The PDK used here is IHP SG13G2 with a modified .lib file: the timing, capacitance and power values were changed, while the .lef, .gds and wire RC files are unchanged. All results below are for the modified .lib, and differ from what the original PDK gives.

<file path="config.mk">
export PLATFORM = ihp-sg13g2
export DESIGN_NAME = uart_rx_8n1
export DESIGN_NICKNAME = d
export VERILOG_FILES = /design/src/rtl/uart_pkg.sv /design/src/rtl/uart_rx_fifo.sv /design/src/rtl/uart_rx_8n1.sv
export SDC_FILE = /design/constraint.sdc
export NUM_CORES = 1
export LEC_CHECK = 0
export ABC_AREA = 0
export BUFFER_PORTS_ARGS = -buffer_cell sg13g2_buf_4
export CORE_ASPECT_RATIO = 1.5
export CORE_MARGIN = 20
export CORE_UTILIZATION = 54
export DETAILED_ROUTE_END_ITERATION = 7
export LIB_FILES = /design/modified/sg13g2_stdcell_typ_1p20V_25C.lib
export PLACE_DENSITY_LB_ADDON = 0.1
export SLEW_MARGIN = 20
export SYNTH_ARGS = -nofsm -noshare
export SYNTH_HDL_FRONTEND = slang
export SYNTH_HIERARCHICAL = 1
export SYNTH_SLANG_ARGS = --single-unit
</file>
<file path="constraint.sdc">
create_clock -name clk -period 0.9 [get_ports clk]
set_input_delay 0.27 -clock clk [delete_from_list [all_inputs] [get_ports clk]]
set_output_delay 0.27 -clock clk [all_outputs]
set_load 0.02 [all_outputs]
</file>
<file path="src/rtl/uart_pkg.sv">
// Shared UART definitions: receive FSM state encoding and baud/oversample constants.
package uart_pkg;

    localparam int unsigned DEFAULT_CLK_HZ = 12_000_000;
    localparam int unsigned DEFAULT_BAUD   = 9600;
    localparam int unsigned OVERSAMPLE     = 16;
    localparam int unsigned MID_TICK       = 8;

    typedef enum logic [1:0] {
        ST_IDLE  = 2'd0,
        ST_START = 2'd1,
        ST_DATA  = 2'd2,
        ST_STOP  = 2'd3
    } rx_state_t;

    // Clocks per oversample tick, truncated.
    function automatic int unsigned baud_div(input int unsigned clk_hz, input int unsigned baud);
        return clk_hz / (baud * OVERSAMPLE);
    endfunction

endpackage

</file>
<file path="src/rtl/uart_rx_fifo.sv">
// Received-byte FIFO: power-of-two depth, extra pointer MSB distinguishes full from empty.
module uart_rx_fifo
#(
    parameter int unsigned DEPTH = 4
) (
    input  logic       clk,
    input  logic       rst_n,
    input  logic       push,
    input  logic [7:0] din,
    input  logic       pop,
    output logic [7:0] dout,
    output logic       full,
    output logic       empty
);

    localparam int unsigned AW = $clog2(DEPTH);

    logic [AW:0] r_wr_ptr;
    logic [AW:0] r_rd_ptr;
    logic [7:0]  r_mem [DEPTH];
    logic        w_push_ok;
    logic        w_pop_ok;

    assign empty = (r_wr_ptr == r_rd_ptr);
    assign full  = (r_wr_ptr[AW] != r_rd_ptr[AW]) &&
                   (r_wr_ptr[AW-1:0] == r_rd_ptr[AW-1:0]);

    // A pop in the same cycle frees the slot, so a push into a full FIFO still succeeds.
    assign w_pop_ok  = pop & ~empty;
    assign w_push_ok = push & (~full | w_pop_ok);

    assign dout = r_mem[r_rd_ptr[AW-1:0]];

    always_ff @(posedge clk or negedge rst_n) begin
        if (!rst_n) begin
            r_wr_ptr <= '0;
            r_rd_ptr <= '0;
            for (int unsigned i = 0; i < DEPTH; i++) begin
                r_mem[i] <= '0;
            end
        end else begin
            if (w_push_ok) begin
                r_mem[r_wr_ptr[AW-1:0]] <= din;
                r_wr_ptr                <= r_wr_ptr + (AW+1)'(1);
            end
            if (w_pop_ok) begin
                r_rd_ptr <= r_rd_ptr + (AW+1)'(1);
            end
        end
    end

endmodule

</file>
<file path="src/rtl/uart_rx_8n1.sv">
// 8N1 UART receiver with 16x oversampling, mid-bit sampling and a small output FIFO.
module uart_rx_8n1
    import uart_pkg::*;
#(
    parameter int unsigned CLK_HZ     = DEFAULT_CLK_HZ,
    parameter int unsigned BAUD       = DEFAULT_BAUD,
    parameter int unsigned FIFO_DEPTH = 4
) (
    input  logic       clk,
    input  logic       rst_n,
    input  logic       rx,
    output logic [7:0] rx_data,
    output logic       rx_valid,
    input  logic       rx_ready,
    output logic       rx_busy,
    output logic       frame_err,
    output logic       overrun
);

    localparam int unsigned   DIV       = baud_div(CLK_HZ, BAUD);
    localparam int unsigned   DW        = (DIV > 1) ? $clog2(DIV) : 1;
    localparam logic [DW-1:0] DIV_LAST  = DW'(DIV - 1);
    localparam logic [3:0]    TICK_MID  = 4'(MID_TICK - 1);
    localparam logic [3:0]    TICK_LAST = 4'(OVERSAMPLE - 1);

    logic [1:0]    r_sync;
    logic [1:0]    r_settle;
    logic          r_rx_prev;
    logic          w_rx;
    logic          w_fall;

    rx_state_t     r_state;
    rx_state_t     w_state_nxt;

    logic [DW-1:0] r_div_cnt;
    logic [3:0]    r_tick_cnt;
    logic [2:0]    r_bit_cnt;
    logic [7:0]    r_shift;
    logic          r_frame_err;
    logic          r_overrun;

    logic          w_tick;
    logic          w_enter_start;
    logic          w_sample;
    logic          w_shift_en;
    logic          w_push;
    logic          w_bad_stop;
    logic          w_pop;
    logic          w_full;
    logic          w_empty;

    always_ff @(posedge clk or negedge rst_n) begin
        if (!rst_n) begin
            r_sync <= 2'b11;
        end else begin
            r_sync <= {r_sync[0], rx};
        end
    end

    assign w_rx = r_sync[1];

    // Edge history is held low until the synchronizer carries real line data, so a
    // line that is already low when reset releases never looks like a falling edge.
    always_ff @(posedge clk or negedge rst_n) begin
        if (!rst_n) begin
            r_settle  <= '0;
            r_rx_prev <= 1'b0;
        end else begin
            if (r_settle != 2'd2) begin
                r_settle <= r_settle + 2'd1;
            end
            r_rx_prev <= (r_settle == 2'd2) & w_rx;
        end
    end

    assign w_fall = r_rx_prev & ~w_rx;
    assign w_tick = (r_state != ST_IDLE) && (r_div_cnt == DIV_LAST);

    always_ff @(posedge clk or negedge rst_n) begin
        if (!rst_n) begin
            r_state <= ST_IDLE;
        end else begin
            r_state <= w_state_nxt;
        end
    end

    always_comb begin
        w_state_nxt   = r_state;
        w_enter_start = 1'b0;
        w_sample      = 1'b0;
        w_shift_en    = 1'b0;
        w_push        = 1'b0;
        w_bad_stop    = 1'b0;
        case (r_state)
            ST_IDLE: begin
                if (w_fall) begin
                    w_state_nxt   = ST_START;
                    w_enter_start = 1'b1;
                end
            end
            ST_START: begin
                if (w_tick && (r_tick_cnt == TICK_MID)) begin
                    w_sample    = 1'b1;
                    w_state_nxt = w_rx ? ST_IDLE : ST_DATA;
                end
            end
            ST_DATA: begin
                if (w_tick && (r_tick_cnt == TICK_LAST)) begin
                    w_sample   = 1'b1;
                    w_shift_en = 1'b1;
                    if (r_bit_cnt == 3'd7) begin
                        w_state_nxt = ST_STOP;
                    end
                end
            end
            ST_STOP: begin
                if (w_tick && (r_tick_cnt == TICK_LAST)) begin
                    w_sample    = 1'b1;
                    w_state_nxt = ST_IDLE;
                    w_push      = w_rx;
                    w_bad_stop  = ~w_rx;
                end
            end
            default: w_state_nxt = ST_IDLE;
        endcase
    end

    // Tick counter restarts after each sample, so the next sample lands one full bit later.
    always_ff @(posedge clk or negedge rst_n) begin
        if (!rst_n) begin
            r_div_cnt  <= '0;
            r_tick_cnt <= '0;
            r_bit_cnt  <= '0;
            r_shift    <= '0;
        end else if (w_enter_start) begin
            r_div_cnt  <= '0;
            r_tick_cnt <= '0;
            r_bit_cnt  <= '0;
        end else if (r_state != ST_IDLE) begin
            r_div_cnt <= w_tick ? '0 : r_div_cnt + DW'(1);
            if (w_tick) begin
                r_tick_cnt <= w_sample ? 4'd0 : r_tick_cnt + 4'd1;
            end
            if (w_shift_en) begin
                r_shift   <= {w_rx, r_shift[7:1]};
                r_bit_cnt <= r_bit_cnt + 3'd1;
            end
        end
    end

    assign rx_valid = ~w_empty;
    assign w_pop    = rx_valid & rx_ready;

    always_ff @(posedge clk or negedge rst_n) begin
        if (!rst_n) begin
            r_frame_err <= 1'b0;
            r_overrun   <= 1'b0;
        end else begin
            r_frame_err <= w_bad_stop;
            r_overrun   <= w_push & w_full & ~w_pop;
        end
    end

    uart_rx_fifo #(
        .DEPTH (FIFO_DEPTH)
    ) u_fifo (
        .clk   (clk),
        .rst_n (rst_n),
        .push  (w_push),
        .din   (r_shift),
        .pop   (w_pop),
        .dout  (rx_data),
        .full  (w_full),
        .empty (w_empty)
    );

    assign rx_busy   = (r_state != ST_IDLE);
    assign frame_err = r_frame_err;
    assign overrun   = r_overrun;

endmodule

</file>
<file path="ihp-sg13g2_excerpts/config.mk">
# Some lines of ihp-sg13g2/config.mk
# A value set with ?= is a default, which the design's own settings replace.
export DONT_USE_CELLS += \
sg13g2_lgcp_1 \
sg13g2_sighold \
sg13g2_slgcp_1 \
sg13g2_dfrbp_2
export IO_PLACER_V ?= Metal2
export IO_PLACER_H ?= Metal3
export CORE_MARGIN ?= 17.5
export PLACE_DENSITY ?= 0.65
export MIN_ROUTING_LAYER    ?= Metal2
export MAX_ROUTING_LAYER    ?= Metal5
</file>
<file path="ihp-sg13g2_excerpts/tech.lef">
# Some lines of ihp-sg13g2/lef/sg13g2_tech.lef
LAYER Metal1
  TYPE ROUTING ;
  DIRECTION HORIZONTAL ;
  PITCH 0.42 ;
  WIDTH 0.16 ;
END Metal1
LAYER Metal2
  TYPE ROUTING ;
  DIRECTION VERTICAL ;
  PITCH 0.48 ;
  WIDTH 0.20 ;
END Metal2
LAYER Metal3
  TYPE ROUTING ;
  DIRECTION HORIZONTAL ;
  PITCH 0.42 ;
  WIDTH 0.20 ;
END Metal3
LAYER Metal4
  TYPE ROUTING ;
  DIRECTION VERTICAL ;
  PITCH 0.48 ;
  WIDTH 0.20 ;
END Metal4
LAYER Metal5
  TYPE ROUTING ;
  DIRECTION HORIZONTAL ;
  PITCH 0.42 ;
  WIDTH 0.20 ;
END Metal5
# Some lines of ihp-sg13g2/lef/sg13g2_stdcell.lef
SITE CoreSite
  CLASS CORE ;
  SIZE 0.48 BY 3.78 ;
END CoreSite
</file>
<file path="ihp-sg13g2_excerpts/setRC.tcl">
# Some lines of ihp-sg13g2/setRC.tcl
# Resistance in kohm and capacitance in pF, per um of wire. Final timing uses extracted values instead.
set_layer_rc -layer Metal2 -resistance 2.53519E-03 -capacitance 1.69121E-04
set_layer_rc -layer Metal3 -resistance 1.54329E-03 -capacitance 1.82832E-04
set_layer_rc -layer Metal4 -resistance 6.31424E-04 -capacitance 1.66454E-04
set_layer_rc -layer Metal5 -resistance 6.84051E-04 -capacitance 8.57431E-05
set_wire_rc -signal -resistance 2.07259E-03 -capacitance 1.73072E-04
set_wire_rc -clock -resistance 2.48603E-03 -capacitance 1.44812E-04
</file>
<file path="ihp-sg13g2_excerpts/modified/cells.lib">
/* Modified .lib (not the original IHP SG13G2 values) */
/* An excerpt, not the whole library; the values are the modified ones that the flow read. It holds,
   for a selection of cell families, the type with the most total area after synthesis of the first
   run. It also covers part of the worst setup path after synthesis of the first run. Delay tables
   are given for some arcs of that path, cut to the rows and columns near its slews and loads. Of an
   arc's conditions, only those that set its delay on the path are kept. Further tables are
   examples, with their first few index points only. Everything else is left out. */
/* /design/modified/sg13g2_stdcell_typ_1p20V_25C.lib (modified) */
library (sg13g2_stdcell_typ_1p20V_25C) {
  delay_model : table_lookup;
  capacitive_load_unit (1,pf);
  leakage_power_unit : "1pW";
  time_unit : "1ns";
  voltage_unit : "1V";
  input_threshold_pct_fall : 50;
  input_threshold_pct_rise : 50;
  nom_voltage : 1.2;
  output_threshold_pct_fall : 50;
  output_threshold_pct_rise : 50;
  slew_lower_threshold_pct_fall : 20;
  slew_lower_threshold_pct_rise : 20;
  slew_upper_threshold_pct_fall : 80;
  slew_upper_threshold_pct_rise : 80;
  power_lut_template (POWER_7x7ds1) {
    variable_1 : input_transition_time;
    variable_2 : total_output_net_capacitance;
  }
  lu_table_template (TIMING_DELAY_7x7ds1) {
    variable_1 : input_net_transition;
    variable_2 : total_output_net_capacitance;
  }
  power_lut_template (passive_POWER_7x1ds1) {
    variable_1 : input_transition_time;
  }
  cell (sg13g2_a21oi_1) {
    area : 9.072;
    cell_leakage_power : 101.885;
    pin (Y) {
      direction : "output";
      function : "!((A1*A2)+B1)";
      timing () {
        related_pin : "A1";
        timing_sense : negative_unate;
        timing_type : combinational;
        cell_rise (TIMING_DELAY_7x7ds1) {
          index_1 ("0.0186, 0.0966");
          index_2 ("0.001, 0.0234, 0.039");
          values ( \
            "0.0394046, 0.150111, 0.225738", \
            "0.0610242, 0.177376, 0.25336" \
          );
        }
      }
    }
    pin (A1) {
      direction : "input";
      capacitance : 0.00340573;
    }
    pin (A2) {
      direction : "input";
      capacitance : 0.00344592;
    }
    pin (B1) {
      direction : "input";
      capacitance : 0.00325247;
    }
  }
  cell (sg13g2_and4_1) {
    area : 14.5152;
    cell_leakage_power : 116.97;
    pin (X) {
      direction : "output";
      function : "(A*B*C*D)";
      timing () {
        related_pin : "D";
        timing_sense : positive_unate;
        timing_type : combinational;
        cell_rise (TIMING_DELAY_7x7ds1) {
          index_1 ("0.0186, 0.0966");
          index_2 ("0.001, 0.0234");
          values ( \
            "0.0796113, 0.126834", \
            "0.0955428, 0.142983" \
          );
        }
      }
    }
    pin (A) {
      direction : "input";
      capacitance : 0.00241717;
    }
    pin (B) {
      direction : "input";
      capacitance : 0.00254571;
    }
    pin (C) {
      direction : "input";
      capacitance : 0.00254101;
    }
    pin (D) {
      direction : "input";
      capacitance : 0.00254913;
    }
  }
  cell (sg13g2_buf_8) {
    area : 23.5872;
    cell_leakage_power : 595.713;
    pin (X) {
      direction : "output";
      function : "A";
      timing () {
        related_pin : "A";
        timing_sense : positive_unate;
        timing_type : combinational;
        cell_rise (TIMING_DELAY_7x7ds1) {
          index_1 ("0.0186, 0.0966");
          index_2 ("0.001, 0.1872, 0.312");
          values ( \
            "0.0374332, 0.0862364, 0.115627", \
            "0.0627646, 0.112356, 0.141647" \
          );
        }
      }
    }
    pin (A) {
      direction : "input";
      capacitance : 0.0077092;
    }
  }
  cell (sg13g2_dfrbpq_1) {
    area : 48.9888;
    cell_leakage_power : 377.782;
    pin (Q) {
      direction : "output";
      function : "IQ";
      timing () {
        related_pin : "CLK";
        timing_sense : non_unate;
        timing_type : rising_edge;
        cell_rise (TIMING_DELAY_7x7ds1) {
          index_1 ("0.0186, 0.0966, 0.174");
          index_2 ("0.001, 0.0234, 0.039");
          values ( \
            "0.112545, 0.15952, 0.190708", \
            "0.139596, 0.186985, 0.218256", \
            "0.158077, 0.20538, 0.236643" \
          );
        }
      }
    }
    pin (CLK) {
      direction : "input";
      capacitance : 0.00246502;
      internal_power () {
        rise_power (passive_POWER_7x1ds1) {
          index_1 ("0.0186, 0.0966, 0.174");
          values ( \
            "0.00927931, 0.00895482, 0.008977" \
          );
        }
      }
    }
    pin (D) {
      direction : "input";
      capacitance : 0.00126346;
    }
    pin (RESET_B) {
      direction : "input";
      capacitance : 0.00452713;
    }
    ff (IQ,IQN) {
      clear : "RESET_B'";
      clocked_on : "CLK";
      next_state : "D";
    }
  }
  cell (sg13g2_inv_1) {
    area : 5.4432;
    cell_leakage_power : 77.4939;
    pin (Y) {
      direction : "output";
      function : "!(A)";
      timing () {
        related_pin : "A";
        timing_sense : negative_unate;
        timing_type : combinational;
        cell_fall (TIMING_DELAY_7x7ds1) {
          index_1 ("0.0186, 0.0966");
          index_2 ("0.001, 0.0234");
          values ( \
            "0.0119303, 0.0432889", \
            "0.0238105, 0.07071" \
          );
        }
      }
    }
    pin (A) {
      direction : "input";
      capacitance : 0.00275275;
    }
  }
  cell (sg13g2_mux2_1) {
    area : 18.144;
    cell_leakage_power : 229.095;
    pin (X) {
      direction : "output";
      function : "(!S*A0)+(S*A1)";
      timing () {
        related_pin : "S";
        timing_sense : negative_unate;
        timing_type : combinational;
        when : "(A0 * !A1)";
        cell_fall (TIMING_DELAY_7x7ds1) {
          index_1 ("0.174, 0.3294, 0.6408");
          index_2 ("0.001, 0.0234, 0.039");
          values ( \
            "0.150747, 0.202139, 0.23053", \
            "0.17455, 0.226015, 0.254328", \
            "0.209365, 0.260849, 0.289236" \
          );
        }
      }
      internal_power () {
        related_pin : "S";
        rise_power (POWER_7x7ds1) {
          index_1 ("0.0186, 0.0966, 0.174");
          index_2 ("0.001, 0.0234, 0.039");
          values ( \
            "0.00608144, 0.00633644, 0.00635486", \
            "0.00602024, 0.00626231, 0.00630144", \
            "0.00599933, 0.00619397, 0.00623524" \
          );
        }
      }
    }
    pin (A0) {
      direction : "input";
      capacitance : 0.00250249;
    }
    pin (A1) {
      direction : "input";
      capacitance : 0.00259615;
    }
    pin (S) {
      direction : "input";
      capacitance : 0.00454528;
    }
  }
  cell (sg13g2_nand3_1) {
    area : 9.072;
    cell_leakage_power : 80.21;
    pin (Y) {
      direction : "output";
      function : "!(A*B*C)";
      timing () {
        related_pin : "B";
        timing_sense : negative_unate;
        timing_type : combinational;
        cell_fall (TIMING_DELAY_7x7ds1) {
          index_1 ("0.0186, 0.0966");
          index_2 ("0.001, 0.0234");
          values ( \
            "0.0405192, 0.143369", \
            "0.0602687, 0.169529" \
          );
        }
      }
    }
    pin (A) {
      direction : "input";
      capacitance : 0.00264939;
    }
    pin (B) {
      direction : "input";
      capacitance : 0.00276873;
    }
    pin (C) {
      direction : "input";
      capacitance : 0.00274084;
    }
  }
  cell (sg13g2_nor2_1) {
    area : 7.2576;
    cell_leakage_power : 51.4126;
    pin (Y) {
      direction : "output";
      function : "!(A+B)";
      internal_power () {
        related_pin : "B";
        rise_power (POWER_7x7ds1) {
          index_1 ("0.0186, 0.0966");
          index_2 ("0.001, 0.0234");
          values ( \
            "0.00197527, 0.00234472", \
            "0.0019015, 0.00212074" \
          );
        }
      }
    }
    pin (A) {
      direction : "input";
      capacitance : 0.00413532;
    }
    pin (B) {
      direction : "input";
      capacitance : 0.00396992;
    }
  }
  cell (sg13g2_nor3_1) {
    area : 9.072;
    pin (Y) {
      direction : "output";
      function : "!(A+B+C)";
      timing () {
        related_pin : "C";
        timing_sense : negative_unate;
        timing_type : combinational;
        cell_rise (TIMING_DELAY_7x7ds1) {
          index_1 ("0.0186, 0.0966");
          index_2 ("0.001, 0.0234");
          values ( \
            "0.0318826, 0.148424", \
            "0.0463582, 0.165486" \
          );
        }
      }
    }
    pin (A) {
      direction : "input";
      capacitance : 0.00409493;
    }
    pin (B) {
      direction : "input";
      capacitance : 0.00411027;
    }
    pin (C) {
      direction : "input";
      capacitance : 0.00394231;
    }
  }
  cell (sg13g2_nor4_2) {
    area : 21.7728;
    pin (Y) {
      direction : "output";
      function : "!(A+B+C+D)";
      timing () {
        related_pin : "C";
        timing_sense : negative_unate;
        timing_type : combinational;
        cell_rise (TIMING_DELAY_7x7ds1) {
          index_1 ("0.0186, 0.0966");
          index_2 ("0.001, 0.0468, 0.078");
          values ( \
            "0.053064, 0.212573, 0.31955", \
            "0.0667957, 0.227725, 0.335025" \
          );
        }
      }
    }
    pin (A) {
      direction : "input";
      capacitance : 0.00783208;
    }
    pin (B) {
      direction : "input";
      capacitance : 0.00777534;
    }
    pin (C) {
      direction : "input";
      capacitance : 0.007714;
    }
    pin (D) {
      direction : "input";
      capacitance : 0.0075262;
    }
  }
  cell (sg13g2_o21ai_1) {
    area : 9.072;
    cell_leakage_power : 126.64;
    pin (Y) {
      direction : "output";
      function : "!((A1+A2)*B1)";
      timing () {
        related_pin : "A1";
        timing_sense : negative_unate;
        timing_type : combinational;
        cell_rise (TIMING_DELAY_7x7ds1) {
          index_1 ("0.0186, 0.0966, 0.174");
          index_2 ("0.001, 0.0234");
          values ( \
            "0.0614942, 0.205737", \
            "0.0877204, 0.235549", \
            "0.104773, 0.261064" \
          );
        }
      }
    }
    pin (A1) {
      direction : "input";
      capacitance : 0.00377614;
    }
    pin (A2) {
      direction : "input";
      capacitance : 0.00374147;
    }
    pin (B1) {
      direction : "input";
      capacitance : 0.00359479;
    }
  }
  cell (sg13g2_or3_1) {
    area : 12.7008;
    cell_leakage_power : 82.9076;
    pin (X) {
      direction : "output";
      function : "(A+B+C)";
      timing () {
        related_pin : "A";
        timing_sense : positive_unate;
        timing_type : combinational;
        cell_rise (TIMING_DELAY_7x7ds1) {
          index_1 ("0.0186, 0.0966");
          index_2 ("0.001, 0.0234, 0.039");
          values ( \
            "0.0490629, 0.10047, 0.133689", \
            "0.0801359, 0.131843, 0.165032" \
          );
        }
      }
    }
    pin (A) {
      direction : "input";
      capacitance : 0.00243858;
    }
    pin (B) {
      direction : "input";
      capacitance : 0.00237597;
    }
    pin (C) {
      direction : "input";
      capacitance : 0.0022589;
    }
  }
  cell (sg13g2_xnor2_1) {
    area : 14.5152;
    cell_leakage_power : 140.232;
    pin (Y) {
      direction : "output";
      function : "!(A^B)";
      timing () {
        related_pin : "A";
        timing_sense : non_unate;
        timing_type : combinational;
        cell_rise (TIMING_DELAY_7x7ds1) {
          index_1 ("0.0186, 0.0966, 0.174");
          index_2 ("0.001, 0.0234");
          values ( \
            "0.0293739, 0.100664", \
            "0.0442464, 0.118035", \
            "0.0534855, 0.133038" \
          );
        }
      }
    }
    pin (A) {
      direction : "input";
      capacitance : 0.00545314;
    }
    pin (B) {
      direction : "input";
      capacitance : 0.00493566;
    }
  }
}
</file>
# results with the modified .lib
Yosys cells after proc, flatten, opt, wreduce, memory -nomap -nowiden
Index checks and enable logic that the tools add are counted.
{"block": "totals", "ff_bits": 69, "in_bits": 4, "output_inout_bits": 12, "elab_cells": 105}
{"block": "op_classes", "n_addsub": 6, "n_lt_le_gt_ge": 3, "eq_ne": 17, "mux": 33, "bitwise": 15, "n_reduce_logical": 15}
{"cell": "32-bit bitwise mux", "count": 1}
{"cell": "8-bit two-way mux", "count": 3}
{"cell": "7-bit two-way mux", "count": 3}
{"cell": "8-bit binary-select mux with 2-bit select", "count": 1}
{"cell": "8-bit demux with 2-bit select", "count": 1}
{"cell": "4-bit two-way mux", "count": 4}
{"cell": "2-bit two-way mux", "count": 6}
{"cell": "2-bit != test, second input constant", "count": 6}
{"cell": "3-bit by 1-bit adder with 3-bit output, second input constant", "count": 3}
{"cell": "1-bit two-way mux", "count": 9}
{"cell": "3-bit two-way mux", "count": 3}
{"cell": "2-bit case mux with 4 select lines", "count": 1}
{"cell": "2-bit nonzero test", "count": 4}
{"cell": "7-bit by 1-bit adder with 7-bit output, second input constant", "count": 1}
{"cell": "1-bit bitwise AND", "count": 7}
{"cell": "7-bit equality test, second input constant", "count": 1}
{"cell": "2-bit equality test, second input constant", "count": 3}
{"cell": "3-bit >= comparator, second input constant", "count": 2}
{"cell": "2-bit NOT with 3-bit output", "count": 2}
{"cell": "1-bit logical AND", "count": 5}
{"cell": "1-bit NOT", "count": 5}
{"cell": "5-bit AND reduction", "count": 1}
{"cell": "4-bit by 1-bit adder with 4-bit output, second input constant", "count": 1}
{"cell": "4-bit by 3-bit equality test with 1-bit output, second input constant", "count": 1}
{"cell": "other kinds (14)", "count": 15}

Logic depth before layout (Yosys ltp)
Gate-level depths: netlist of the first run.
{"block": "logic_depth", "depth_word": 9, "ltp_mapped": 9, "mapped_depth_nobuf": 7}

By module
Netlist of the first run, hierarchy kept.
{"mod": "uart_rx_fifo", "instances": 1, "cells_each": 110, "area_each_um2": 3153.4, "seq_area_each_um2": 1861.6}
{"mod": "uart_rx_8n1", "instances": 1, "cells_each": 151, "area_each_um2": 2752.4, "seq_area_each_um2": 1518.7}

Least setup slack after synthesis of the first run
Ideal clock, no wire load.
{"block": "synth_path", "path_kind": "reg2reg", "from": "reg r_div_cnt[0]", "to": "reg u_fifo/r_mem[10] (netlist name)", "setup_time_ns": 0.086, "t_arrival_ns": 0.892, "required_ns": 0.814, "path_slack_ns": -0.078, "stages_incl_launch_ff": 8, "n_path_buf": 0, "synth_period_minus_slack_ns": 0.978, "cell_sequence": "dfrbpq_1 > nor2b_2 > and4_1 > nand3_1 > nor3_1 > inv_1 > nor4_2 > mux2_1"}
{"block": "synth_between", "elab_chain_cells": 6}
{"item": "from (decl)", "line": "uart_rx_8n1.sv:35", "text": "logic [DW-1:0] r_div_cnt;"}
{"item": "from (signal assigned)", "line": "uart_rx_8n1.sv:140", "text": "r_div_cnt <= w_tick ? '0 : r_div_cnt + DW'(1);"}
{"item": "7-bit equality test", "line": "uart_rx_8n1.sv:77", "text": "assign w_tick = (r_state != ST_IDLE) && (r_div_cnt == DIV_LAST);"}
{"item": "1-bit logical AND", "line": "uart_rx_8n1.sv:77"}
{"item": "1-bit logical AND", "line": "uart_rx_8n1.sv:117", "text": "if (w_tick && (r_tick_cnt == TICK_LAST)) begin"}
{"item": "1-bit two-way mux", "line": "uart_rx_8n1.sv:117"}
{"item": "1-bit two-way mux", "line": "uart_rx_8n1.sv:94", "text": "case (r_state)"}
{"item": "net w_push", "line": "uart_rx_8n1.sv:46", "text": "logic w_push;"}
{"item": "1-bit bitwise AND", "line": "uart_rx_fifo.sv:30", "text": "assign w_push_ok = push & (~full | w_pop_ok);"}
{"item": "to (signal, indexed assignment)", "line": "uart_rx_fifo.sv:43", "text": "r_mem[r_wr_ptr[AW-1:0]] <= din;"}
{"item": "to (decl)", "line": "uart_rx_fifo.sv:20", "text": "logic [7:0] r_mem [DEPTH];"}
The timed path passes the listed nets, and every way through them passes these cells.
A chain may end at the register's enable or synchronous reset.

Worst setup path after layout of the first run
{"block": "layout_path", "from": "reg u_fifo.r_rd_ptr[0]", "to": "out rx_data[7]"}
{"block": "layout_between", "elab_chain_cells": 4}
{"item": "from (decl)", "line": "uart_rx_fifo.sv:19", "text": "logic [AW:0] r_rd_ptr;"}
{"item": "from (signal assigned)", "line": "uart_rx_fifo.sv:47", "text": "r_rd_ptr <= r_rd_ptr + (AW+1)'(1);"}
{"item": "2-bit NOT with 3-bit output (not written as such)", "line": "uart_rx_fifo.sv:32", "text": "assign dout = r_mem[r_rd_ptr[AW-1:0]];"}
{"item": "8-bit binary-select mux with 2-bit select", "line": "uart_rx_fifo.sv:32"}
{"item": "8-bit two-way mux (not written as such) (2 in series)", "line": "uart_rx_fifo.sv:32"}
{"item": "to (decl)", "line": "uart_rx_8n1.sv:12", "text": "output logic [7:0] rx_data,"}
Every way passes these cells. The select of a mux whose other input is x is not followed.

Use of the excerpt's cells after synthesis of the first run
{"lib_cell": "dfrbpq_1", "count": 69, "total_area_um2": 3380.2}
{"lib_cell": "mux2_1", "count": 45, "total_area_um2": 816.5}
{"lib_cell": "nor2_1", "count": 16, "total_area_um2": 116.1}
{"lib_cell": "xnor2_1", "count": 7, "total_area_um2": 101.6}
{"lib_cell": "nand3_1", "count": 11, "total_area_um2": 99.8}
{"lib_cell": "nor3_1", "count": 11, "total_area_um2": 99.8}
{"lib_cell": "o21ai_1", "count": 10, "total_area_um2": 90.7}
{"lib_cell": "inv_1", "count": 14, "total_area_um2": 76.2}
{"lib_cell": "a21oi_1", "count": 8, "total_area_um2": 72.6}
{"lib_cell": "buf_8", "count": 3, "total_area_um2": 70.8}
{"lib_cell": "nor4_2", "count": 3, "total_area_um2": 65.3}
{"lib_cell": "and4_1", "count": 4, "total_area_um2": 58.1}
{"lib_cell": "or3_1", "count": 2, "total_area_um2": 25.4}
{"lib_cell": "types not in the excerpt (22)", "count": 58, "total_area_um2": 832.8}
{"lib_cell": "all cells", "count": 261, "total_area_um2": 5905.8}

Slew, load and delay along the worst setup path after synthesis of the first run
Ideal clock, no wire load.
{"block": "synth_path_start", "path_kind": "reg2reg", "launch_clk_at_ns": 0.0000}
{"lib_cell": "dfrbpq_1", "arc": "CLK -> Q", "edge_in_out": "rise -> rise", "input_slew_ns": 0.0000, "fanout": 7, "load_cap_pF": 0.0220, "arc_delay_ns": 0.1500, "out_arrival_ns": 0.1500}
{"lib_cell": "nor2b_2", "arc": "B_N -> Y", "edge_in_out": "rise -> rise", "input_slew_ns": 0.0704, "fanout": 4, "load_cap_pF": 0.0109, "arc_delay_ns": 0.0772, "out_arrival_ns": 0.2273}
{"lib_cell": "and4_1", "arc": "D -> X", "edge_in_out": "rise -> rise", "input_slew_ns": 0.0396, "fanout": 4, "load_cap_pF": 0.0112, "arc_delay_ns": 0.1055, "out_arrival_ns": 0.3327}
{"lib_cell": "nand3_1", "arc": "B -> Y", "edge_in_out": "rise -> fall", "input_slew_ns": 0.0400, "fanout": 3, "load_cap_pF": 0.0117, "arc_delay_ns": 0.0959, "out_arrival_ns": 0.4286}
{"lib_cell": "nor3_1", "arc": "C -> Y", "edge_in_out": "fall -> rise", "input_slew_ns": 0.0931, "fanout": 2, "load_cap_pF": 0.0056, "arc_delay_ns": 0.0704, "out_arrival_ns": 0.4990}
{"lib_cell": "inv_1", "arc": "A -> Y", "edge_in_out": "rise -> fall", "input_slew_ns": 0.0690, "fanout": 3, "load_cap_pF": 0.0195, "arc_delay_ns": 0.0539, "out_arrival_ns": 0.5529}
{"lib_cell": "nor4_2", "arc": "C -> Y", "edge_in_out": "fall -> rise", "input_slew_ns": 0.0438, "fanout": 8, "load_cap_pF": 0.0367, "arc_delay_ns": 0.1822, "out_arrival_ns": 0.7351}
{"lib_cell": "mux2_1", "arc": "S -> X", "edge_in_out": "rise -> fall", "input_slew_ns": 0.2100, "fanout": 1, "load_cap_pF": 0.0013, "arc_delay_ns": 0.1569, "out_arrival_ns": 0.8920}
{"block": "synth_capture", "t_arrival_ns": 0.8920, "required_ns": 0.8142, "path_slack_ns": -0.0778}

# results with the modified .lib
==> reports/qor.csv, run 1 <==
stage;metric;value;unit
run_status;status;finished, violations left;
run_status;failed_checks;max-fanout violations, negative setup slack;
setup_path;max_stage_delay;180;ps
pwr;peakVddDrop;14.9;mV
setup_path;cp_top_family;multiplexers;
clock_network;clk_pin_slew;20;ps
logic_synthesis;ys_top_cells_by_count;dfrbpq_1 (69), mux2_1 (45), nor2_1 (16);
clock_network;cts_buffers;17;
hold_path;worstHoldStart;r_sync[0];
hold_path;holdPathStages;0;
grt;antenna_found_initial;0;
floorplanning;num_rows;33;
drt;drtAntennaViolNets;0;
drt;num_vias;2190;
logic_synthesis;yosysUniqueCellTypes;35;
setup_path;cp.required;630;ps
layout;num_antenna_cells;0;
timing;worst_clock_skew;2.37;ps
grt;grt_use_total;0.0656;
setup_path;reg2reg_from;u_fifo/r_rd_ptr[0];
timing;slew_headroom;0.928;
placed_design;placed_cells;318;
clock_network;clockBufferDepth;2;
clock_network;holdBufCountCts;0;
logic_synthesis;synth_most_common_cell;dfrbpq_1;
timing;worstMarginPinSlew;181;ps
pwr;leakage;295;nW
floorplanning;nWellTaps;0;
logic_synthesis;synth_top_area_frac;0.572;
layout;fill_cells;470;
grt;grt_max_degree;17;
logic_synthesis;ys_warn_count;4;
drt;drtIter0Drc;100;
floorplanning;die_h;168;µm
timing;period_share;1.04;
logic_synthesis;synth_seq_area_share;0.572;
timing;worst_slack;-38.4;ps
clock_network;clk_latency;200;ps
drt;drc;0;
layout;drive_gt1_frac;0.196;
timing;rsz0062_at_grt;true;
setup_path;start_kind;register;
hold_path;holdCritPathClass;register to register;
setup_path;slowest_stage;mux4_1;
logic_synthesis;synth.avg_cell_area;22.6;µm²
placed_design;portBuffers;15;
grt;grt_first_pass_wirelength;14.9;mm
placed_design;placed_area;6430;µm²
pwr;p_clk_frac;0.258;
floorplanning;die_area;21100;µm²
grt;grt-ovfl-total;0;
timing;setup_viol;9;
drt;viasPerCell;6.13;
timing;finalHoldViolations;0;
logic_synthesis;synth_area_leaders;dfrbpq_1 (57%), mux2_1 (14%), mux4_1 (5.2%);
logic_synthesis;ys_ff_latch;69;
pwr;combPwrFrac;0.181;
timing;maxSlewViolCount;0;
clock_network;htreeDepth;4;
floorplanning;die_w;125;µm
layout;fin_nets;348;
pwr;p_seq_frac;0.561;
layout;final_area;7100;µm²
clock_network;cts_tree;built;
pwr;intPower;5.32;mW
setup_path;worst_setup_path_end_kind;output pin;
clock_network;cts.sinks;69;
drt;wl;9.17;mm
run;drv_cap;0;
placed_design;gp_congestion;0.470;
layout;area_delta_synth_final;20.2;%
floorplanning;coreArea;10600;µm²
setup_path;worstSetupPathType;register to output pin;
pwr;p_sw;1.49;mW
logic_synthesis;synth_nets;265;
drt;first_pass_iters;4;
logic_synthesis;syn-cell-area;5910;µm²
setup_path;cp_max_fo;8;
floorplanning;start_util;0.557;
setup_path;reg2reg_slack;10;ps
hold_path;holdPathEnd;r_sync[1];
floorplanning;pin_count;16;
pwr;power_density;959;nW/µm²
setup_path;crit_chain;buf_8, buf_16, mux4_1, buf_4;
timing;drv_fanout;1;
logic_synthesis;postSynthCellCount;261;
grt;grt_pass1_vias;2231;
setup_path;worstReg2RegEnd;u_fifo/r_mem[19];
pwr;switching_share;0.219;
timing;fin_crit;938;ps
setup_path;worstPathBufferInverterCount;3;
setup_path;rr_worst_depth;10;
placed_design;post-dp-hpwl;6.82;mm
setup_path;arrival;670;ps
timing;fmax;1.07;GHz
layout;fin_cells;357;
clock_network;root_buffer;buf_4;
logic_synthesis;yosys.area.top_type;dfrbpq_1;
drt;wl_per_cell;25.7;µm
logic_synthesis;synth_ff_type;dfrbpq_1;
==> metal layers <==
layer / wire length [µm] / global-route usage / share of wire
Metal2: 5470 / 0.189 / 0.60
Metal3: 3370 / 0.0862 / 0.37
Metal4: 333 / 0 / 0.036
Metal5: 0 / 0 / 0
==> how the worst max path moves through the flow <==
stage / startpoint / to / cells after the start
floorplan: r_div_cnt[0] / u_fifo/r_mem[10] / 7
global placement: u_fifo/r_rd_ptr[0] / u_fifo/r_mem[16] / 9
detailed placement: r_div_cnt[3] / u_fifo/r_mem[0] / 9
CTS: u_fifo/r_rd_ptr[0] / rx_data[7] / 4
global route: u_fifo/r_rd_ptr[0] / rx_data[0] / 4
finish: u_fifo/r_rd_ptr[0] / rx_data[7] / 4
==> sequential cells by signal (all words and copies together) (netlist names), 3 cells and up <==
signal / flops
u_fifo/r_rd_ptr: 3
r_shift: 8
r_tick_cnt: 4
r_bit_cnt: 3
u_fifo/r_wr_ptr: 3
u_fifo/r_mem: 32
r_div_cnt: 7
==> per-stage QoR <==
| step | total power [mW] | worst slack (ps) | util | setup TNS, ps | hold slack [ps] |
|---|---|---|---|---|---|
| 2_1_floorplan | 4.61 | -54.5 | - | -1210 | 131 |
| 3_3_place_gp | 4.92 | 21.9 | 0.607 | 0 | 132 |
| 3_5_place_dp | 4.94 | 0.464 | 0.607 | 0 | 139 |
| 4_1_cts | 6.84 | -59.7 | 0.661 | -373 | 139 |
| 5_1_grt | 7.09 | -90.7 | 0.670 | -902 | 131 |
| 6_report | 6.81 | -38.4 | 0.670 | -197 | 141 |
==> power by group through the flow <==
stage	logic (mW)	registers (mW)	clock network (mW)
2_1_floorplan	0.734	3.87	0
3_3_place_gp	1.09	3.83	0
3_5_place_dp	1.11	3.84	0
4_1_cts	1.23	3.82	1.79
5_1_grt	1.35	3.83	1.91
6_report	1.23	3.82	1.76
==> repair_timing <==
item                                    CTS  global route
resized for setup                         8            15
pin swaps                                 0             2
setup buffers                             4             4
endpoints found under the hold margin     0             0
endpoints found under the setup margin    9            42
gates cloned                              0             0
==> cell families after synthesis <==
| group | share of synthesized area |
|---|---|
| multiplexers | 0.190 |
| AND/OR/NAND/NOR | 0.134 |
| buffers and inverters | 0.0424 |
| XOR/XNOR | 0.0295 |
| AO/OA/AOI/OAI | 0.0316 |
| flip-flops | 0.572 |
==> layout make-up <==
class,count,area [µm²],share of cell area
multi-input cells,164,2300,0.323
clock buffers,21,421,0.0593
inverters,15,85.3,0.0120
clock inverters,11,59.9,0.00844
flip-flops and latches,69,3380,0.477
repair buffers,77,853,0.120
==> cell usage in the layout (no fill, tap or decap), types with 4 or more instances in the layout <==
| cell | n |
|---|---|
| dfrbpq_1 | 67 |
| buf_1 | 46 |
| mux2_1 | 45 |
| inv_1 | 24 |
| buf_8 | 23 |
| buf_4 | 18 |
| nor2_1 | 15 |
| nand3_1 | 11 |
| nor3_1 | 10 |
| o21ai_1 | 10 |
| buf_2 | 10 |
| a21oi_1 | 8 |
| mux4_1 | 8 |
| nand2_1 | 7 |
| xnor2_1 | 7 |
| nand4_1 | 5 |
| xor2_1 | 5 |
| and4_1 | 4 |
(Power assumes the default switching activity.)
==> inputs of run 2 (changes only) <==
- CORE_UTILIZATION: 54 -> 60
- CTS_CLUSTER_SIZE: unset -> 7
- clock period: 0.9 -> 1.2 ns (I/O delays scaled with it)
# results with the modified .lib
==> reports/qor.csv, run 2 (synthesized netlist as in run 1, its figures left out) <==
stage;metric;value;unit;change
run_status;status;finished, violations left;;unchanged
run_status;failed_checks;max-fanout violations;;was max-fanout violations, negative setup slack
drt;num_vias;2060;;was 2190
grt;grt_first_pass_wirelength;14.0;mm;was 14.9 mm
clock_network;clk_pin_slew;20;ps;about the same
setup_path;cp.required;840;ps;was 630 ps
drt;first_pass_iters;4;;unchanged
timing;period_share;0.925;;
hold_path;holdCritPathClass;register to register;;unchanged
timing;drv_fanout;1;;unchanged
placed_design;gp_congestion;0.470;;about the same
pwr;leakage;234;nW;was 295 nW
run;drv_cap;0;;unchanged
layout;drive_gt1_frac;0.150;;was 0.196
placed_design;post-dp-hpwl;6.41;mm;was 6.82 mm
setup_path;cp_max_fo;8;;unchanged
floorplanning;coreArea;9450;µm²;was 10600 µm²
layout;area_delta_synth_final;12.4;%;was 20.2%
layout;fin_nets;315;;was 348
drt;drc;0;;unchanged
hold_path;worstHoldStart;r_sync[0];;unchanged
floorplanning;die_h;162;µm;was 168 µm
clock_network;cts_buffers;17;;unchanged
timing;slew_headroom;0.905;;was 0.928
timing;fmax;0.901;GHz;
setup_path;crit_path_start;u_fifo/r_rd_ptr[0];;unchanged
floorplanning;die_area;19500;µm²;was 21100 µm²
timing;fin_crit;1110;ps;
layout;multi_input_area;2280;µm²;was 2300 µm²
clock_network;clk_latency;200;ps;about the same
grt;grt_pass1_vias;2084;;was 2231
setup_path;worst_setup_path_end_kind;output pin;;unchanged
clock_network;htreeDepth;4;;unchanged
layout;largest_reg_flops;32;;unchanged
floorplanning;nWellTaps;0;;unchanged
layout;regArea;3380;µm²;about the same
drt;drtAntennaViolNets;0;;unchanged
clock_network;holdBufCountCts;0;;unchanged
pwr;power_density;736;nW/µm²;was 959 nW/µm²
floorplanning;die_w;121;µm;was 125 µm
clock_network;clockBufferDepth;2;;unchanged
timing;maxSlewViolCount;0;;unchanged
timing;setup_viol;0;;was 9
floorplanning;pin_count;16;;unchanged
drt;wl;8.83;mm;was 9.17 mm
floorplanning;num_rows;31;;was 33
layout;reg_top3;u_fifo/r_mem (32), r_shift (8), r_div_cnt (7);;unchanged
timing;worst_clock_skew;3.85;ps;was 2.37 ps
placed_design;placed_cells;288;;was 318
grt;antenna_found_initial;0;;unchanged
pwr;peakVddDrop;5.56;mV;was 14.9 mV
timing;finalHoldViolations;0;;unchanged
placed_design;portBuffers;15;;unchanged
layout;final_cell_mix;dfrbpq_1 (69), mux2_1 (45), inv_1 (25), buf_1 (23), buf_4 (17);;was dfrbpq_1 (67), buf_1 (46), mux2_1 (45), inv_1 (24), buf_8 (23)
layout;fill_cells;415;;was 470
timing;rsz0062_at_grt;false;;was true
setup_path;arrival;750;ps;was 670 ps
clock_network;root_buffer;buf_4;;unchanged
layout;top_register;u_fifo/r_mem;;unchanged
floorplanning;start_util;0.625;;was 0.557
setup_path;reg2reg_from;r_div_cnt[0];;was u_fifo/r_rd_ptr[0]
drt;viasPerCell;6.44;;was 6.13
drt;drtIter0Drc;102;;was 100
clock_network;cts_tree;built;;unchanged
setup_path;worstSetupPathType;register to output pin;;unchanged
setup_path;start_kind;register;;unchanged
clock_network;cts.sinks;69;;unchanged
grt;grt_max_degree;17;;unchanged
drt;wl_per_cell;27.6;µm;was 25.7 µm
layout;fin_cells;320;;was 357
grt;grt_use_total;0.0672;;was 0.0656
timing;worstMarginPinSlew;237;ps;was 181 ps
layout;num_antenna_cells;0;;unchanged
layout;final_common_cell;dfrbpq_1;;unchanged
grt;grt-ovfl-total;0;;unchanged
timing;totalNegativeSetupSlack;0;ps;was -197 ps
==> run 2: cell count changes in the layout (fill, tap and decap cells not counted), sizes merged <==
cell	change
buf	-37
==> run 2: final timing paths <==
kind	endpoint	slack (ps)	cells past startpoint
min in group asynchronous	r_div_cnt[6]	300	1
hold / removal	r_sync[1]	140	0
max in group asynchronous	r_settle[0]	630	3
setup / recovery	rx_data[7]	90	3
hold reg to reg	r_sync[1]	140	0
setup reg to reg	u_fifo/r_mem[1]	90	8
==> run 2: worst max-delay path, stage by stage, from the launching register on <==
cell      delay, ps
dfrbpq_1        170
buf_4           120
mux4_1          200
buf_4            60
==> run 2: metal layers <==
layer	wire (µm)	global-route usage	up-vias
Metal3	3260	0.0885	41
Metal5	0	0	-
Metal1	-	-	1103
Metal4	217	0.00263	0
Metal2	5340	0.189	916
==> run 2: repair_timing <==
action | in CTS | in global routing
endpoints found under the setup margin | 8 | 8
pin swaps | 0 | 1
resized for setup | 1 | 1
setup buffers | 0 | 4
==> run 2: report_power, final <==
group / internal [mW] / switching (mW)
Combinational: 0.341 / 0.326
Clock: 0.694 / 0.586
Sequential: 2.80 / 0.136
==> run 2: metrics by stage <==
step                      hold WS [ps]  setup slack (ps)  power [mW]  utilization  area [µm²]
final                              137              89.7        4.88        0.702        6640
after global routing               150              5.05        5.08        0.702        6640
after CTS                          137              35.7        4.90        0.699        6600
after detailed placement           134              74.6        3.61        0.651        6150
after global placement             132               109        3.59        0.651        6150
after floorplan                    131               222        3.45            -        5910
==> run 2: area by class of cell <==
cell class | count | area share
timing repair buffer | 44 | 0.0670
multi-input combinational | 164 | 0.343
clock inverter | 11 | 0.00902
clock buffer | 17 | 0.0591
sequential | 69 | 0.509
inverter | 15 | 0.0126
==> inputs of run 3 (changes only) <==
- CORE_UTILIZATION: 60 -> 55
- RECOVER_POWER: unset -> 50
# results with the modified .lib
==> reports/qor.csv, run 3 (synthesized netlist as in run 1, its figures left out) <==
stage;metric;value;unit;change
run_status;status;finished, violations left;;unchanged
run_status;failed_checks;max-fanout violations;;unchanged
grt;grt_use_total;0.0593;;was 0.0672
timing;worst_slack;97.9;ps;was 89.7 ps
clock_network;cts_tree;built;;unchanged
grt;antenna_found_initial;0;;unchanged
drt;first_pass_iters;4;;unchanged
drt;wl_per_cell;26.2;µm;was 27.6 µm
clock_network;clk_pin_slew;20;ps;about the same
floorplanning;num_rows;32;;was 31
timing;slew_headroom;0.912;;was 0.905
setup_path;worst_setup_path_end_kind;output pin;;unchanged
clock_network;clockBufferDepth;2;;unchanged
timing;totalNegativeSetupSlack;0;ps;unchanged
placed_design;placed_cells;290;;was 288
layout;top_register;u_fifo/r_mem;;unchanged
setup_path;cp_max_fo;8;;unchanged
clock_network;cts.sinks;69;;unchanged
layout;area_delta_synth_final;12.0;%;was 12.4%
timing;rsz0062_at_grt;false;;unchanged
layout;drive_gt1_frac;0.138;;was 0.150
pwr;intPower;3.83;mW;was 3.84 mW
placed_design;dp_slack;152;ps;was 74.6 ps
layout;fill_cells;478;;was 415
drt;wl;8.32;mm;was 8.83 mm
layout;final_cell_mix;dfrbpq_1 (69), mux2_1 (45), inv_1 (25), buf_1 (23);;was dfrbpq_1 (69), mux2_1 (45), inv_1 (25), buf_1 (23), buf_4 (17)
timing;finalHoldViolations;0;;unchanged
setup_path;start_kind;register;;unchanged
clock_network;htreeDepth;4;;unchanged
pwr;p_sw;1.04;mW;was 1.05 mW
placed_design;post-dp-hpwl;6.08;mm;was 6.41 mm
pwr;power_density;736;nW/µm²;about the same
drt;drtAntennaViolNets;0;;unchanged
floorplanning;nWellTaps;0;;unchanged
timing;fin_crit;1100;ps;was 1110 ps
timing;worst_clock_skew;2.45;ps;was 3.85 ps
grt;grt-ovfl-total;0;;unchanged
grt;grt_first_pass_wirelength;13.6;mm;was 14.0 mm
pwr;peakVddDrop;7.77;mV;was 5.56 mV
timing;worstMarginPinSlew;220;ps;was 237 ps
placed_design;portBuffers;15;;unchanged
drt;metal3_length;3.17;mm;was 3.26 mm
clock_network;clk_latency;200;ps;about the same
setup_path;cp.required;840;ps;about the same
drt;topRoutingLayerUsed;Metal4;;unchanged
floorplanning;die_h;167;µm;was 162 µm
drt;num_vias;2024;;was 2060
pwr;switching_share;0.213;;was 0.214
layout;num_antenna_cells;0;;unchanged
placed_design;gp_congestion;0.469;;was 0.470
drt;wl_metal4;116;µm;was 217 µm
timing;period_share;0.918;;was 0.925
floorplanning;die_w;125;µm;was 121 µm
grt;grt_max_degree;17;;unchanged
hold_path;holdCritPathClass;register to register;;unchanged
drt;viasPerCell;6.36;;was 6.44
pwr;combPwrFrac;0.136;;was 0.137
pwr;leakage;286;nW;was 234 nW
setup_path;worstSetupPathType;register to output pin;;unchanged
timing;drv_fanout;1;;unchanged
pwr;p_seq_frac;0.603;;was 0.601
setup_path;arrival;740;ps;was 750 ps
layout;largest_reg_flops;32;;unchanged
floorplanning;coreArea;10200;µm²;was 9450 µm²
grt;grt_pass1_vias;2064;;was 2084
layout;final_common_cell;dfrbpq_1;;unchanged
drt;wl_metal2;5.03;mm;was 5.34 mm
drt;drtIter0Drc;123;;was 102
floorplanning;start_util;0.581;;was 0.625
timing;setup_viol;0;;unchanged
run;drv_cap;0;;unchanged
clock_network;root_buffer;buf_4;;unchanged
layout;fin_cells;318;;was 320
layout;fin_nets;313;;was 315
clock_network;cts_setup_buffers;0;;unchanged
timing;maxSlewViolCount;0;;unchanged
floorplanning;pin_count;16;;unchanged
layout;reg_top3;u_fifo/r_mem (32), r_shift (8), r_div_cnt (7);;unchanged
floorplanning;die_area;20800;µm²;was 19500 µm²
clock_network;cts_buffers;17;;unchanged
pwr;p_clk_frac;0.261;;was 0.262
timing;fmax;0.907;GHz;was 0.901 GHz
drt;drc;0;;unchanged
## run 3: final cells by class
class	count	area, µm²	area share
clock buffer	17	392	0.0593
clock inverter	11	59.9	0.00906
inverter	15	83.5	0.0126
sequential	69	3380	0.511
timing repair buffer	42	421	0.0637
multi-input combinational	164	2280	0.344
## run 3: metal layers
| layer | global-route usage | vias up |
|---|---|---|
| Metal2 | 0.167 | 891 |
| Metal3 | 0.0808 | 34 |
| Metal4 | 0 | 0 |
| Metal1 | - | 1099 |
| Metal5 | 0 | - |
## run 3: metrics by stage
step / utilization / cell area (µm²) / hold WS [ps] / total power [mW]
2_1_floorplan: - / 5910 / 131 / 3.45
3_3_place_gp: 0.607 / 6170 / 133 / 3.59
3_5_place_dp: 0.607 / 6170 / 131 / 3.61
4_1_cts: 0.651 / 6620 / 135 / 4.90
5_1_grt: 0.651 / 6610 / 141 / 5.08
6_report: 0.651 / 6610 / 135 / 4.87
## run 3: path summary, 6_finish.rpt
kind	startpoint	end	slack (ps)	depth (start not counted)
min in group asynchronous	rst_n	r_div_cnt[2]	310	1
setup reg to reg	r_div_cnt[6]	u_fifo/r_mem[22]	140	8
setup / recovery	u_fifo/r_rd_ptr[1]	rx_data[6]	100	3
max in group asynchronous	rst_n	r_shift[0]	520	4
hold reg to reg	r_sync[0]	r_sync[1]	130	0
hold / removal	r_sync[0]	r_sync[1]	130	0
## run 3: power groups by stage
| stage | clock, mW | sequential (mW) | combinational [mW] |
|---|---|---|---|
| 2_1_floorplan | 0 | 2.90 | 0.547 |
| 6_report | 1.27 | 2.93 | 0.661 |
| 3_3_place_gp | 0 | 2.94 | 0.658 |
| 5_1_grt | 1.40 | 2.95 | 0.733 |
| 3_5_place_dp | 0 | 2.94 | 0.668 |
| 4_1_cts | 1.31 | 2.93 | 0.668 |
## run 3: worst max-delay path: stages (launching register included)
cell      delay (ps)
dfrbpq_1         170
buf_1            170
mux4_1           140
buf_4             60
## run 3: timing repair
item | CTS | global route
gates resized for setup | 0 | 1
endpoints found under the hold margin | 0 | 0
endpoints found under the setup margin | 0 | 2
hold buffers | 0 | 0
